### src/rtl/layer_sequencer.sv
// -----------------------------------------------------------------------------
// layer_sequencer
//   Schedule controller for the five-layer LeNet flow (CONV1, CONV2, FC1, FC2,
//   FC3) running on the shared systolic array. For each layer it:
//   - loads the per-layer ROM enables, feature-RAM read/write enables and
//     geometry;
//   - pulses core_start once;
//   - waits for core_done;
//   - holds everything for a drain window so the array can flush its
//     writeback, then moves on to the next layer.
//   A watchdog aborts into a sticky error state if the core never answers.
//
// Ports
//   clk, rst      system clock, synchronous active-high reset
//   start         run request (debounced key), rising edge detected here
//   init_done     image RAM loaded (level)
//   core_done     one-cycle pulse from the core: current layer written
//   core_start    one-cycle pulse: begin current layer
//   layer_index   1..NUM_LAYERS while sequencing, 0 when idle/done/error
//   clk_en        one-hot weight/bias ROM enable, bit k-1 = layer k
//   mem_en        {wr_fc2,rd_fc2,wr_fc1,rd_fc1,wr_out2,rd_out2,wr_out1,rd_out1,rd_img}
//   kernel_dim, kernel_num, stride, infmap_rows   current layer geometry
//   busy          high while configuring, running or draining a layer
//   done          schedule finished, held until the next start edge
//   err           sticky watchdog flag, cleared by reset or a start edge
// -----------------------------------------------------------------------------
module layer_sequencer #(
  parameter int NUM_LAYERS = 5,
  parameter int DRAIN_CYC  = 8,
  parameter int TO_W       = 20
) (
  input  logic        clk,
  input  logic        rst,
  input  logic        start,
  input  logic        init_done,
  input  logic        core_done,
  output logic        core_start,
  output logic [3:0]  layer_index,
  output logic [4:0]  clk_en,
  output logic [8:0]  mem_en,
  output logic [3:0]  kernel_dim,
  output logic [15:0] kernel_num,
  output logic [1:0]  stride,
  output logic [5:0]  infmap_rows,
  output logic        busy,
  output logic        done,
  output logic        err
);

  typedef enum logic [2:0] {
    S_IDLE,
    S_WAIT_INIT,
    S_CFG,
    S_RUN,
    S_DRAIN,
    S_DONE,
    S_ERR
  } state_t;

  typedef struct packed {
    logic [4:0]  clk_en;
    logic [8:0]  mem_en;
    logic [3:0]  dim;
    logic [15:0] num;
    logic [1:0]  stride;
    logic [5:0]  rows;
  } cfg_t;

  localparam int DW = (DRAIN_CYC > 1) ? $clog2(DRAIN_CYC) : 1;
  localparam logic [DW-1:0]   DRAIN_LAST = DW'(DRAIN_CYC - 1);
  localparam logic [DW-1:0]   DRAIN_ONE  = DW'(1);
  // Leaving RUN when the counter reads all-ones minus one gives exactly
  // 2^TO_W-1 RUN cycles before the abort.
  localparam logic [TO_W-1:0] WD_LAST    = {{(TO_W-1){1'b1}}, 1'b0};
  localparam logic [TO_W-1:0] WD_ONE     = TO_W'(1);
  localparam logic [3:0]      LAST_LAYER = 4'(NUM_LAYERS);

  // Layer table. mem_en bit order:
  //   8 wr_fc2, 7 rd_fc2, 6 wr_fc1, 5 rd_fc1, 4 wr_out2,
  //   3 rd_out2, 2 wr_out1, 1 rd_out1, 0 rd_img.
  // Layer 5 writes back into the FC1 buffer, which is free by then.
  function automatic cfg_t layer_cfg(input logic [3:0] l);
    cfg_t c;
    c = '0;
    case (l)
      4'd1: begin
        c.clk_en = 5'b00001; c.mem_en = 9'b000000101;
        c.dim = 4'd5; c.num = 16'd6;   c.stride = 2'd1; c.rows = 6'd32;
      end
      4'd2: begin
        c.clk_en = 5'b00010; c.mem_en = 9'b000010010;
        c.dim = 4'd5; c.num = 16'd16;  c.stride = 2'd1; c.rows = 6'd14;
      end
      4'd3: begin
        c.clk_en = 5'b00100; c.mem_en = 9'b001001000;
        c.dim = 4'd5; c.num = 16'd120; c.stride = 2'd1; c.rows = 6'd5;
      end
      4'd4: begin
        c.clk_en = 5'b01000; c.mem_en = 9'b100100000;
        c.dim = 4'd1; c.num = 16'd84;  c.stride = 2'd1; c.rows = 6'd1;
      end
      4'd5: begin
        c.clk_en = 5'b10000; c.mem_en = 9'b011000000;
        c.dim = 4'd1; c.num = 16'd10;  c.stride = 2'd1; c.rows = 6'd1;
      end
      default: c = '0;
    endcase
    return c;
  endfunction

  state_t          state_q;
  logic            start_dly_q;
  logic            core_start_q;
  logic [3:0]      layer_q;
  cfg_t            cfg_q;
  logic            busy_q;
  logic            done_q;
  logic            err_q;
  logic [TO_W-1:0] wdog_q;
  logic [DW-1:0]   drain_q;
  logic            start_edge;

  assign start_edge = start & ~start_dly_q;

  always_ff @(posedge clk) begin
    if (rst) begin
      state_q      <= S_IDLE;
      start_dly_q  <= 1'b0;
      core_start_q <= 1'b0;
      layer_q      <= 4'd0;
      cfg_q        <= '0;
      busy_q       <= 1'b0;
      done_q       <= 1'b0;
      err_q        <= 1'b0;
      wdog_q       <= '0;
      drain_q      <= '0;
    end else begin
      start_dly_q  <= start;
      core_start_q <= 1'b0;
      case (state_q)
        // Only a fresh edge restarts; a start held across DONE does not.
        S_IDLE, S_DONE, S_ERR: begin
          if (start_edge) begin
            state_q <= S_WAIT_INIT;
            layer_q <= 4'd1;
            done_q  <= 1'b0;
            err_q   <= 1'b0;
          end
        end
        S_WAIT_INIT: begin
          if (init_done) begin
            state_q <= S_CFG;
            cfg_q   <= layer_cfg(layer_q);
            busy_q  <= 1'b1;
          end
        end
        S_CFG: begin
          state_q      <= S_RUN;
          core_start_q <= 1'b1;
          wdog_q       <= '0;
        end
        // core_done wins over a simultaneous watchdog expiry.
        S_RUN: begin
          if (core_done) begin
            state_q <= S_DRAIN;
            wdog_q  <= '0;
            drain_q <= '0;
          end else if (wdog_q == WD_LAST) begin
            state_q <= S_ERR;
            err_q   <= 1'b1;
            busy_q  <= 1'b0;
            layer_q <= 4'd0;
            cfg_q   <= '0;
          end else begin
            wdog_q <= wdog_q + WD_ONE;
          end
        end
        S_DRAIN: begin
          if (drain_q == DRAIN_LAST) begin
            if (layer_q < LAST_LAYER) begin
              state_q <= S_CFG;
              layer_q <= layer_q + 4'd1;
              cfg_q   <= layer_cfg(layer_q + 4'd1);
            end else begin
              state_q <= S_DONE;
              done_q  <= 1'b1;
              busy_q  <= 1'b0;
              layer_q <= 4'd0;
              cfg_q   <= '0;
            end
          end else begin
            drain_q <= drain_q + DRAIN_ONE;
          end
        end
        default: state_q <= S_IDLE;
      endcase
    end
  end

  assign core_start  = core_start_q;
  assign layer_index = layer_q;
  assign clk_en      = cfg_q.clk_en;
  assign mem_en      = cfg_q.mem_en;
  assign kernel_dim  = cfg_q.dim;
  assign kernel_num  = cfg_q.num;
  assign stride      = cfg_q.stride;
  assign infmap_rows = cfg_q.rows;
  assign busy        = busy_q;
  assign done        = done_q;
  assign err         = err_q;

endmodule
### config.mk
export PLATFORM = asap7
export DESIGN_NAME = layer_sequencer
export DESIGN_NICKNAME = d
export VERILOG_FILES = /design/src/rtl/layer_sequencer.sv
export SDC_FILE = /design/constraint.sdc
export NUM_CORES = 1
export LEC_CHECK = 0
export BUFFER_PORTS_ARGS = -buffer_cell BUFx2_ASAP7_75t_R
export CORE_AREA = 3 3 12.6 12.8
export CORNER = TC
export CTS_CLUSTER_DIAMETER = 10
export DETAILED_ROUTE_END_ITERATION = 6
export DIE_AREA = 0 0 15.6 15.8
export PLACE_DENSITY = 0.66
export SLEW_MARGIN = 30
export SYNTH_ARGS = -nofsm -noshare
export SYNTH_HDL_FRONTEND = slang
export SYNTH_SLANG_ARGS = --single-unit
export TNS_END_PERCENT = 30
### constraint.sdc
# times in ps, capacitances in fF
create_clock -name clk -period 370 [get_ports clk]
set_input_delay 74 -clock clk [delete_from_list [all_inputs] [get_ports clk]]
set_output_delay 74 -clock clk [all_outputs]
set_load 1 [all_outputs]
# After elaboration in Yosys (flattened, before gate mapping)
# Index checks and enable logic that the tools add are counted.
[word_totals]
elab_cells = 106
output_inout_bits = 50
in_bits = 5
register_bits = 77
[op_classes]
mux = 41
n_addsub = 3
n_reduce_logical = 16
n_eq_ne = 28
n_bitwise = 2
magnitude_cmp = 1
[ops]
columns = ["op", "n"]
rows = [
  ["case mux 42 bit (5 select lines)", 2],
  ["2-to-1 mux 42 bit", 5],
  ["case mux 42 bit (3 select lines)", 1],
  ["2-to-1 mux 20 bit", 2],
  ["case mux 20 bit (2 select lines)", 1],
  ["2-to-1 mux 3 bit", 8],
  ["adder 20 x 1 -> 20 bit (second input constant)", 1],
  ["equality test 20 bit (second input constant)", 1],
  ["2-to-1 mux 4 bit", 5],
  ["equality test 4 x 2 -> 1 bit (second input constant)", 4],
  ["equality test 4 x 3 -> 1 bit (second input constant)", 4],
  ["inequality test 2 bit (second input constant)", 8],
  ["case mux 3 bit (5 select lines)", 1],
  ["equality test 3 bit (second input constant)", 4],
  ["case mux 4 bit (3 select lines)", 1],
  ["AND reduction 4 bit", 3],
  ["2-to-1 mux 1 bit", 11],
  ["AND reduction 5 bit", 2],
  ["equality test 4 x 1 -> 1 bit (second input constant)", 2],
  ["nonzero test 2 bit", 4],
  ["equality test 3 x 2 -> 1 bit (second input constant)", 2],
  ["inequality test 3 bit (second input constant)", 2],
  ["case mux 3 bit (2 select lines)", 1],
  ["AND reduction 6 bit", 1],
  ["other kinds (13)", 15],
]

# Depth between registers and ports, before layout
# Gate-level depths: netlist of the first run.
[depth]
word_depth = 6
depth_mapped = 9
ltp_nobuf = 6

# Worst setup path after synthesis of the first run
# Ideal clock, no wire load.
[synth_path]
path_type = "register to register"
start = "register wdog_q[0]"
end = "register wdog_q[19]"
arrival_time_ps = 308.8
setup_ps = 17.3
synth_period_minus_slack_ps = 326.1
slack_ps = 43.9
stages_incl_launch_ff = 8
n_path_buf = 1
t_required_ps = 352.7
cell_sequence = "DFFHQNx1 -> OR5x1 -> OR4x1 -> BUFx2 -> OR3x2 -> OR3x1 -> XOR2x2 -> AND2x2"
[synth_via]
elab_chain_cells = 4
word_cells_on_any_way = 7
classes_between = "add/sub: 1; eq/ne: 2; mux: 3; reduce/logical: 1"
[synth_lines]
columns = ["item", "line", "text"]
rows = [
  ["start, declared", "119", "logic [TO_W-1:0] wdog_q;"],
  ["start signal, assigned", "175", "wdog_q <= wdog_q + WD_ONE;"],
  ["adder 20 x 1 -> 20 bit", "175", ""],
  ["2-to-1 mux 20 bit", "168", "end else if (wdog_q == WD_LAST) begin"],
  ["2-to-1 mux 20 bit", "164", "if (core_done) begin"],
  ["case mux 20 bit (2 select lines)", "140", "case (state_q)"],
]
# Parallel ways exist; a longest one is shown, timed or not. The select of a mux whose other input is x is not followed.
# A chain may end at the register's enable or synchronous reset.

# Worst setup path in the final report of the first run
[layout_path]
start = "register wdog_q[9]"
end = "register layer_q[0], in the netlist layer_index[0]"
[layout_via]
elab_chain_cells = 3
[layout_lines]
columns = ["item", "line", "text"]
rows = [
  ["equality test 20 bit", "168", ""],
  ["inequality test 2 bit (no source line)", "n/a", ""],
  ["AND reduction 5 bit (no source line)", "n/a", ""],
  ["end signal, assigned", "182", "layer_q <= layer_q + 4'd1;"],
  ["end, declared", "114", "logic [3:0] layer_q;"],
]
# No other way between the ends.

==> results of run 1 <==
placed cells by master (no fill, tap or decap), types with 2 or more instances in the layout:
cell type,Yosys,layout
DFFHQNx1,48,48
BUFx2,44,44
AND3x1,36,36
INVx1,32,32
OR3x1,23,23
NAND2x1,23,23
AO21x1,23,23
AND2x2,20,20
TIELOx1,1,15
OA21x2,12,12
OA211x2,11,11
NOR2x1,9,9
OAI21x1,8,8
OR2x2,7,7
BUFx3,4,7
OR4x1,6,6
AOI21x1,5,5
XOR2x2,5,5
AO32x1,4,4
OR5x1,3,3
AO221x1,3,3
OR3x2,2,2
AND4x1,2,2
XNOR2x2,2,2
OR2x4,2,2
worst max-delay path, delay by kind of cell, from the launching register on:
kind	cells	cell delay, ps
AOI/OAI and AO/OA	3	113
and+or+nand+nor	3	156
DFF	1	73
routing by layer:
layer / wire length [um] / up-vias
M2: 361 / 1473
M6: 0 / 0
M4: 66 / 32
M5: 44 / 0
M3: 335 / 141
M1: - / 1149
M7: 0 / -
cell type report:
cell class / instances / area, um2 / area share (%)
tie cells: 15 / 0.656 / 1.50
clock inverters: 1 / 0.0729 / 0.167
flip-flops and latches: 48 / 14.0 / 32.1
multi-input cells: 211 / 20.8 / 47.8
clock buffers: 7 / 1.01 / 2.31
well taps: 70 / 2.04 / 4.68
inverters: 32 / 1.40 / 3.21
repair buffers: 47 / 3.60 / 8.26
cells in the mapped netlist:
cell      number  share of area [%]
OR3x1         23                5.1
OR2x4          2               0.59
AND4x1         2               0.51
AO21x1        23                5.1
OA211x2       11                3.2
AND3x1        36                7.9
OR3x2          2               0.51
OR4x1          6                1.5
AND2x2        20                4.4
NAND2x1       23                5.1
INVx1         32                3.5
NOR2x1         9                2.0
AO221x1        3                1.1
XOR2x2         5                2.0
XNOR2x2        2               0.81
OR2x2          7                1.5
OAI21x1        8                2.3
OA31x2         1               0.55
AO32x1         4                1.2
DFFHQNx1      48                 35
OA21x2        12                3.1
TIELOx1        1               0.11
BUFx2         44                8.1
NOR3x1         1               0.40
BUFx3          4               0.88
AOI211x1       1               0.44
OAI22x1        1               0.37
OA22x2         1               0.37
OR5x1          3               0.88
AOI21x1        5                1.5
metrics by stage:
stage                     cell area, um2  hold slack (ps)
after CTS                           43.6             30.5
after global routing                43.6             27.3
after floorplan                     40.4             56.4
after global placement              42.5             58.8
final                               43.6             31.6
after detailed placement            42.5             58.2
sequential cells by signal, summed over array words and instances, names as in the netlist:
| signal | flops |
|---|---|
| err | 1 |
| done | 1 |
| mem_en | 2 |
| layer_index | 3 |
| wdog_q | 20 |
| busy | 1 |
| clk_en | 4 |
| kernel_dim | 2 |
| kernel_num | 4 |
| drain_q | 3 |
| start_dly_q | 1 |
| infmap_rows | 2 |
| core_start | 1 |
| state_q | 3 |
worst max-delay path by stage:
stage	from	endpoint	slack [ps]	cells past startpoint
CTS	wdog_q[9]$_SDFFE_PP0P_	layer_index[0]$_SDFFE_PP0P_	31	6
global route	wdog_q[9]$_SDFFE_PP0P_	layer_index[0]$_SDFFE_PP0P_	23	6
finish	wdog_q[9]$_SDFFE_PP0P_	layer_index[0]$_SDFFE_PP0P_	26	6
floorplan	wdog_q[0]$_SDFFE_PP0P_	wdog_q[19]$_SDFFE_PP0P_	44	7
detailed placement	wdog_q[9]$_SDFFE_PP0P_	layer_index[0]$_SDFFE_PP0P_	36	6
global placement	wdog_q[9]$_SDFFE_PP0P_	layer_index[0]$_SDFFE_PP0P_	41	6
power by group:
group          internal, mW  total, mW  leakage [nW]  switching, mW
Clock                0.0530      0.104          1.44         0.0508
Combinational        0.0979      0.202          29.5          0.104
Sequential            0.178      0.194          10.6         0.0160
kinds of logic after synthesis:
kind of cell,synth area share (%)
and+or+nand+nor,30.3
DFF,35.1
AOI/OAI and AO/OA,19.1
buffers and inverters,12.4
other,0.110
xor gates and xnor gates,2.82
==> flow_summary_export.csv, run 1 <==
group,metric,value,unit
outcome,status,"complete, no violations",
die,ioPinCount,55,
logic_synthesis,netlist_instances,340,
cts,postCtsHoldBufs,0,
sta,fmax,2.91,GHz
setup_path,slowest_delay,73,ps
sta,fin_skew,7.04,ps
setup_path,critical-path-slowest-cell,"DFFHQNx1",
global_route,grt_pass1_vias,2537,
finish,stdcell_count,431,
placement,dp_cells,423,
route,drt_wl_total,808,um
route,vias,2795,
setup_path,start_kind,"flop",
setup_path,critPathCaptureType,"flop",
sta,fin_crit,344,ps
logic_synthesis,yosysWarnings,1,
global_route,grt_usage,3.91,%
cts,htree_levels,2,
setup_path,crit_type,"flop to flop",
logic_synthesis,synth.avg_cell_area,0.117,um2
die,die_w,15.6,um
logic_synthesis,syn_area,39.8,um2
cts,clkLatencyLatePin,58,ps
global_route,grt-busiest-layer,"M2",
run,maxCapViolCount,0,
route,drtAntennaViolNets,0,
logic_synthesis,ys_ff_latch,48,
power_and_ir_drop,leakage,41.5,nW
setup_path,cp_cell_sequence,"OR5x1 > OR4x1 > OR3x2 > AO221x1 > AO221x1 > OA211x2",
cts,clk_pin_slew,48,ps
sta,setup_tns,0,ps
die,floorplan.initialDensity,44.1,%
cts,cts_sinks,48,
power_and_ir_drop,power,0.500,mW
sta,worst_slew_pin_slew,91.5,ps
global_route,grt_pass1_wl,1280,um
logic_synthesis,ys_seq_area_share,35.1,%
route,drcViolationCount,0,
power_and_ir_drop,cellPowerDensity,11500,nW/um2
power_and_ir_drop,ir_drop,0.00328,V
die,rows,35,
cts,postCtsSetupBuffers,0,
cts,ctsResizeCount,0,
sta,finalCritPeriodShare,92.9,%
setup_path,timing.rr.start,"wdog_q[9]$_SDFFE_PP0P_",
route,wire_per_inst,1.87,um
placement,io_buffers,39,
sta,rsz0062_at_grt,"no",
global_route,grtUsagem3,6.83,%
setup_path,cp.required,428,ps
sta,hold_viol,0,
global_route,gr-total-overflow,0,
sta,fin_ws,26.3,ps
finish,areaGrowthSynthToFinish,9.48,%
hold_path,hold_class,"input port to flop",
logic_synthesis,synth_cell_type_count,30,
setup_path,path_max_fanout,5,
global_route,m2_usage,9.47,%
cts,cts_tree,"built",
placement,dp_hpwl,637,um
setup_path,r2r_setup_slack,26,ps
sta,finalSetupViolations,0,
placement,gp_congestion,0.539,
hold_path,hold_path_end,"start_dly_q$_SDFF_PP0_",
route,via_per_inst,6.48,
route,drt_pass1_iterations,4,
cts,cts_root_buffer,"BUFx2",
die,core,90.3,um2
sta,drv_slew,0,
sta,relSlewSlack,71.4,%
cts,cts_buffers,5,
route,first_iter_violations,87,
die,die_h,15.8,um
finish,num-fill-cells,484,
global_route,use_m4,1.50,%
setup_path,worst_r2r_path_depth,6,
finish,finalNetCount,365,
finish,fin_util,48.3,%
finish,drive_gt1_share,32.7,%
setup_path,cp_data_arrival_time,401,ps
hold_path,holdPathStages,2,
die,die_area,246,um2
cts,cts_max_path_buffers,2,
placement,pre_cts_ws,36.3,ps
hold_path,hold_start,"start",
global_route,grt_max_degree,29,
finish,antenna_cells,0,
setup_path,path_common_cell,"AO221x1",
setup_path,reg2reg_to,"layer_index[0]$_SDFFE_PP0P_",
(Power assumes the default switching activity.)
==> inputs of run 2 (changes only) <==
--- a/config.mk
+++ b/config.mk
@@ -5,13 +5,12 @@
 export SDC_FILE = /design/constraint.sdc
 export NUM_CORES = 1
 export LEC_CHECK = 0
-export BUFFER_PORTS_ARGS = -buffer_cell BUFx2_ASAP7_75t_R
 export CORE_AREA = 3 3 12.6 12.8
 export CORNER = TC
 export CTS_CLUSTER_DIAMETER = 10
 export DETAILED_ROUTE_END_ITERATION = 6
 export DIE_AREA = 0 0 15.6 15.8
-export PLACE_DENSITY = 0.66
+export DONT_BUFFER_PORTS = 1
 export SLEW_MARGIN = 30
 export SYNTH_ARGS = -nofsm -noshare
 export SYNTH_HDL_FRONTEND = slang
==> run 2 against run 1 <==
Worst setup slack improved by 1.9 ps. First-iteration DRC count fell by 31%. Clock power about the same. Clock skew up 0.89 ps. Fmax increased by 0.55%. Sequential share of layout area increased by 2.0 points. Total power is 4.4% lower. Hold slack got worse by 23 ps. Critical path type unchanged. Largest power group unchanged. Highest routed layer unchanged.
==> flow_summary_export.csv, run 2 (synthesis gave the netlist of run 1 again) <==
group,metric,value,unit
setup_path,r2r_setup_slack,28,ps
sta,fmax,2.93,GHz
setup_path,startpoint,"wdog_q[9]$_SDFFE_PP0P_",
global_route,grt_pass1_wl,1190,um
sta,hold_viol,0,
finish,layout_common_cells,"48 x DFFHQNx1, 36 x AND3x1, 32 x INVx1",
power_and_ir_drop,power,0.478,mW
route,drcViolationCount,0,
cts,cts_root_buffer,"BUFx2",
setup_path,worst_r2r_path_depth,6,
cts,postCtsSetupBuffers,0,
die,rows,35,
outcome,status,"complete, no violations",
finish,antenna_cells,0,
placement,gp_congestion,0.531,
route,wl_m3,320,um
finish,layout_commonest_cell,"DFFHQNx1",
hold_path,hold_start,"start",
sta,relSlewSlack,71.8,%
global_route,grt_usage,3.66,%
setup_path,cp.required,432,ps
finish,areaGrowthSynthToFinish,3.00,%
finish,drive_gt1_share,25.0,%
sta,setup_tns,0,ps
global_route,grt_pass1_vias,2397,
cts,ctsResizeCount,0,
setup_path,crit_type,"flop to flop",
global_route,grt_max_degree,29,
cts,cts_buffers,5,
cts,clkLatencyLatePin,61,ps
route,wire_per_inst,1.95,um
sta,rsz0062_at_grt,"no",
route,via_per_inst,6.75,
finish,num-fill-cells,463,
sta,finalCritPeriodShare,92.4,%
finish,largest_register_ffs,20,
hold_path,hold_path_end,"start_dly_q$_SDFF_PP0_",
route,drtAntennaViolNets,0,
placement,io_buffers,0,
die,die_w,15.6,um
power_and_ir_drop,leakage,36.9,nW
finish,fin_util,45.4,%
route,vias,2659,
sta,drv_slew,0,
sta,fin_crit,342,ps
sta,fin_skew,7.93,ps
route,wl_m2,338,um
run,maxCapViolCount,0,
finish,finalNetCount,328,
route,route.m4.wl,77,um
sta,hold_ws,9.04,ps
power_and_ir_drop,cellPowerDensity,11700,nW/um2
route,first_iter_violations,60,
cts,clk_pin_slew,52,ps
sta,finalSetupViolations,0,
global_route,gr-total-overflow,0,
setup_path,timing.rr.start,"wdog_q[9]$_SDFFE_PP0P_",
cts,cts_sinks,48,
cts,cts_tree,"built",
power_and_ir_drop,ir_drop,0.00302,V
die,die_area,246,um2
hold_path,hold_class,"input port to flop",
die,core,90.3,um2
finish,regMostFlops,"wdog_q",
placement,dp_hpwl,593,um
cts,postCtsHoldBufs,1,
setup_path,critPathCaptureType,"flop",
route,drt_pass1_iterations,4,
die,floorplan.initialDensity,44.1,%
die,ioPinCount,55,
route,drt_wl_total,767,um
setup_path,start_kind,"flop",
sta,worst_slew_pin_slew,90.3,ps
hold_path,holdPathStages,1,
setup_path,reg2reg_to,"layer_index[0]$_SDFFE_PP0P_",
die,die_h,15.8,um
setup_path,path_max_fanout,5,
setup_path,cp_data_arrival_time,404,ps
cts,cts_max_path_buffers,2,
cts,htree_levels,2,
run 2: cell types whose count changed in the layout (fill, tap and decap cells not counted):
cell	previous run	this run
BUFx3	7	9
BUFx2	44	6
CKINVDCx5p33	0	1
INVx6	0	1
INVx3	1	0
BUFx6f	1	0
BUFx10	1	0
run 2: final cells by class:
type | count | area (um2) | share of cell area [%]
Clock buffer | 6 | 0.802 | 1.95
Clock inverter | 2 | 0.437 | 1.07
Inverter | 32 | 1.40 | 3.41
Sequential cell | 48 | 14.0 | 34.1
Multi-Input combinational cell | 211 | 20.8 | 50.8
Tap cell | 70 | 2.04 | 4.98
Timing Repair Buffer | 10 | 0.860 | 2.10
Tie cell | 15 | 0.656 | 1.60
run 2: worst max path at each step:
stage / end / slack, ps / cells past startpoint
5_1_grt: layer_index[0]$_SDFFE_PP0P_ / 19 / 6
6_report: layer_index[0]$_SDFFE_PP0P_ / 28 / 6
4_1_cts: layer_index[0]$_SDFFE_PP0P_ / 30 / 6
3_5_place_dp: layer_index[0]$_SDFFE_PP0P_ / 36 / 6
3_3_place_gp: layer_index[0]$_SDFFE_PP0P_ / 42 / 6
2_1_floorplan: wdog_q[19]$_SDFFE_PP0P_ / 44 / 7
run 2: worst max-delay path: stages (launching register included):
cell	delay [ps]
DFFHQNx1	73
OR5x1	58
OR4x1	53
OR3x2	47
AO221x1	43
AO221x1	33
OA211x2	35
run 2: stage by stage:
step	setup slack, ps	cell area (um2)	cells
2_1_floorplan	43.9	40.4	354
3_3_place_gp	42.4	39.7	385
3_5_place_dp	35.7	39.7	385
4_1_cts	29.6	41.0	394
5_1_grt	18.9	41.0	394
6_report	28.2	41.0	394
run 2: power by group:
| part | internal [mW] | switching [mW] |
|---|---|---|
| Sequential | 0.178 | 0.00999 |
| Combinational | 0.0839 | 0.105 |
| Clock | 0.0448 | 0.0565 |
run 2: routing by layer:
| metal | vias to the layer above | track usage, % | part of all wire, % |
|---|---|---|---|
| M1 | 1075 | - | - |
| M2 | 1415 | 8.56 | 44 |
| M3 | 144 | 6.43 | 42 |
| M4 | 25 | 1.83 | 10 |
| M5 | 0 | 1.07 | 4.0 |
| M6 | 0 | 0 | 0 |
| M7 | - | 0 | 0 |
==> inputs of run 3 (changes only) <==
==> constraint.sdc (replaced) <==
# times in ps, capacitances in fF
create_clock -name clk -period 300 [get_ports clk]
set_input_delay 60 -clock clk [delete_from_list [all_inputs] [get_ports clk]]
set_output_delay 60 -clock clk [all_outputs]
set_load 1 [all_outputs]
==> run 3 against run 2 <==
Core utilization rose by 4.6 points. First-iteration DRC count fell by 1.7%. Largest power group unchanged. Clock power grew 30%. Critical path depth did not move. Global-route usage grew 0.35 points. The run now ends with setup timing unresolved. Count of clock-buffer cells in the layout is 1 higher. Hold slack worse by 5.0 ps. Critical path type unchanged. Worst setup slack lost 41 ps. Routed wire length rose by 8.3%. Total power rose by 32%. Sequential share of layout area is 3.1 points lower. Largest cell class unchanged. Sequential cell count unchanged.
==> flow_summary_export.csv, run 3 (synthesis gave the netlist of run 1 again) <==
group,metric,value,unit
setup_path,crit_type,"flop to flop",
sta,relSlewSlack,78.3,%
route,route.m4.wl,78,um
route,wl_m3,377,um
route,drt_wl_total,831,um
sta,fmax,3.20,GHz
setup_path,path_max_fanout,4,
setup_path,cp.required,361,ps
die,rows,35,
placement,dp_hpwl,645,um
finish,layout_common_cells,"48 x DFFHQNx1, 46 x BUFx3, 36 x AND3x1, 31 x INVx1",
route,wire_per_inst,1.90,um
finish,areaGrowthSynthToFinish,13.3,%
placement,gp_congestion,0.541,
route,vias,2915,
cts,cts_max_path_buffers,2,
cts,cts_root_buffer,"BUFx2",
die,die_area,246,um2
setup_path,cp_data_arrival_time,373,ps
finish,regMostFlops,"wdog_q",
placement,dp_cells,418,
cts,clkLatencyLatePin,60,ps
finish,layout_commonest_cell,"DFFHQNx1",
placement,io_buffers,0,
power_and_ir_drop,cellPowerDensity,14000,nW/um2
route,via_per_inst,6.66,
die,floorplan.initialDensity,44.1,%
finish,finalNetCount,372,
die,die_h,15.8,um
sta,fin_crit,312,ps
cts,cts_sinks,48,
die,core,90.3,um2
route,drt_pass1_iterations,2,
setup_path,start_kind,"flop",
route,first_iter_violations,59,
sta,hold_viol,0,
route,drcViolationCount,0,
sta,drv_slew,0,
setup_path,critPathCaptureType,"flop",
cts,clk_pin_slew,50,ps
global_route,grt_pass1_wl,1310,um
sta,worst_slew_pin_slew,69.4,ps
finish,drive_gt1_share,35.1,%
outcome,violations,"setup timing",
power_and_ir_drop,ir_drop,0.00372,V
hold_path,hold_class,"input port to flop",
route,wl_m2,354,um
finish,antenna_cells,0,
die,ioPinCount,55,
global_route,grt_usage,4.00,%
power_and_ir_drop,leakage,46.2,nW
sta,rsz0062_at_grt,"yes",
sta,fin_ws,-12.4,ps
global_route,grt_max_degree,21,
run,maxCapViolCount,0,
finish,largest_register_ffs,20,
cts,htree_levels,2,
cts,cts_buffers,5,
sta,finalSetupViolations,7,
die,die_w,15.6,um
global_route,gr-total-overflow,0,
outcome,status,"finished, violations left",
sta,fin_skew,8.21,ps
global_route,grt_pass1_vias,2627,
cts,cts_tree,"built",
route,drtAntennaViolNets,0,
sta,finalCritPeriodShare,104,%
finish,stdcell_count,438,
placement,pre_cts_ws,-14.1,ps
-- run 3: cell types whose count changed in the layout (fill, tap and decap cells not counted), moves of 2 or more --
cell / delta
BUFx2: +3
NOR2x2: +2
NOR2x1: -2
BUFx3: +37
BUFx6f: +4
-- run 3: routing by layer --
| metal | vias up | share of wire [%] | track usage, % |
|---|---|---|---|
| M4 | 28 | 9.4 | 1.69 |
| M2 | 1576 | 43 | 9.32 |
| M1 | 1163 | - | - |
| M3 | 148 | 45 | 7.55 |
| M6 | 0 | 0 | 0 |
| M5 | 0 | 2.5 | 0.892 |
| M7 | - | 0 | 0 |
-- run 3: final timing paths --
| kind | startpoint | end | slack [ps] | depth (start not counted) |
|---|---|---|---|---|
| worst min register to register | mem_en[6]$_SDFFE_PP0P_ | mem_en[6]$_SDFFE_PP0P_ | 58 | 1 |
| worst min-delay path | rst | drain_q[0]$_SDFFE_PP0P_ | 4 | 2 |
| worst max-delay path | wdog_q[9]$_SDFFE_PP0P_ | layer_index[0]$_SDFFE_PP0P_ | -12 | 6 |
| worst max register to register | wdog_q[9]$_SDFFE_PP0P_ | layer_index[0]$_SDFFE_PP0P_ | -12 | 6 |
-- run 3: worst max-delay path, stage by stage, from the launching register on --
cell,delay [ps]
DFFHQNx1,63
OR5x1,54
OR4x1,47
OR3x2,41
AO221x1,40
AO221x1,33
OA211x2,35
-- run 3: what timing repair did --
action	in CTS	in global routing
pin swaps	6	5
gates resized for setup	4	2
setup buffers	4	4
gates cloned	0	0
endpoints found under the setup margin	21	18
hold buffers	3	1
hold endpoints to repair	7	5
-- run 3: layout make-up --
| type | instances | area (um2) |
|---|---|---|
| fill | 481 | 45.2 |
| multi-input combinational | 211 | 21.1 |
| sequential | 48 | 14.0 |
| timing repair buffer | 54 | 4.90 |
| tap | 70 | 2.04 |
| inverter | 32 | 1.41 |
| clock buffer | 7 | 1.01 |
| tie | 15 | 0.656 |
| clock inverter | 1 | 0.0729 |
-- run 3: metrics by stage --
step,util (%),TNS [ps],area (um2),hold slack (ps),power [mW]
2_1_floorplan,-,-169,40.8,56.4,0.473
3_3_place_gp,47.4,-50.5,42.8,56.4,0.501
3_5_place_dp,47.4,-103,42.8,56.5,0.502
4_1_cts,49.5,-56.6,44.7,-15.9,0.633
5_1_grt,50.0,-80.4,45.1,2.44,0.655
6_report,50.0,-28.3,45.1,4.04,0.633
-- run 3: where the power goes --
| part | internal (mW) | switching (mW) |
|---|---|---|
| logic | 0.131 | 0.144 |
| clock network | 0.0654 | 0.0657 |
| registers | 0.220 | 0.00712 |
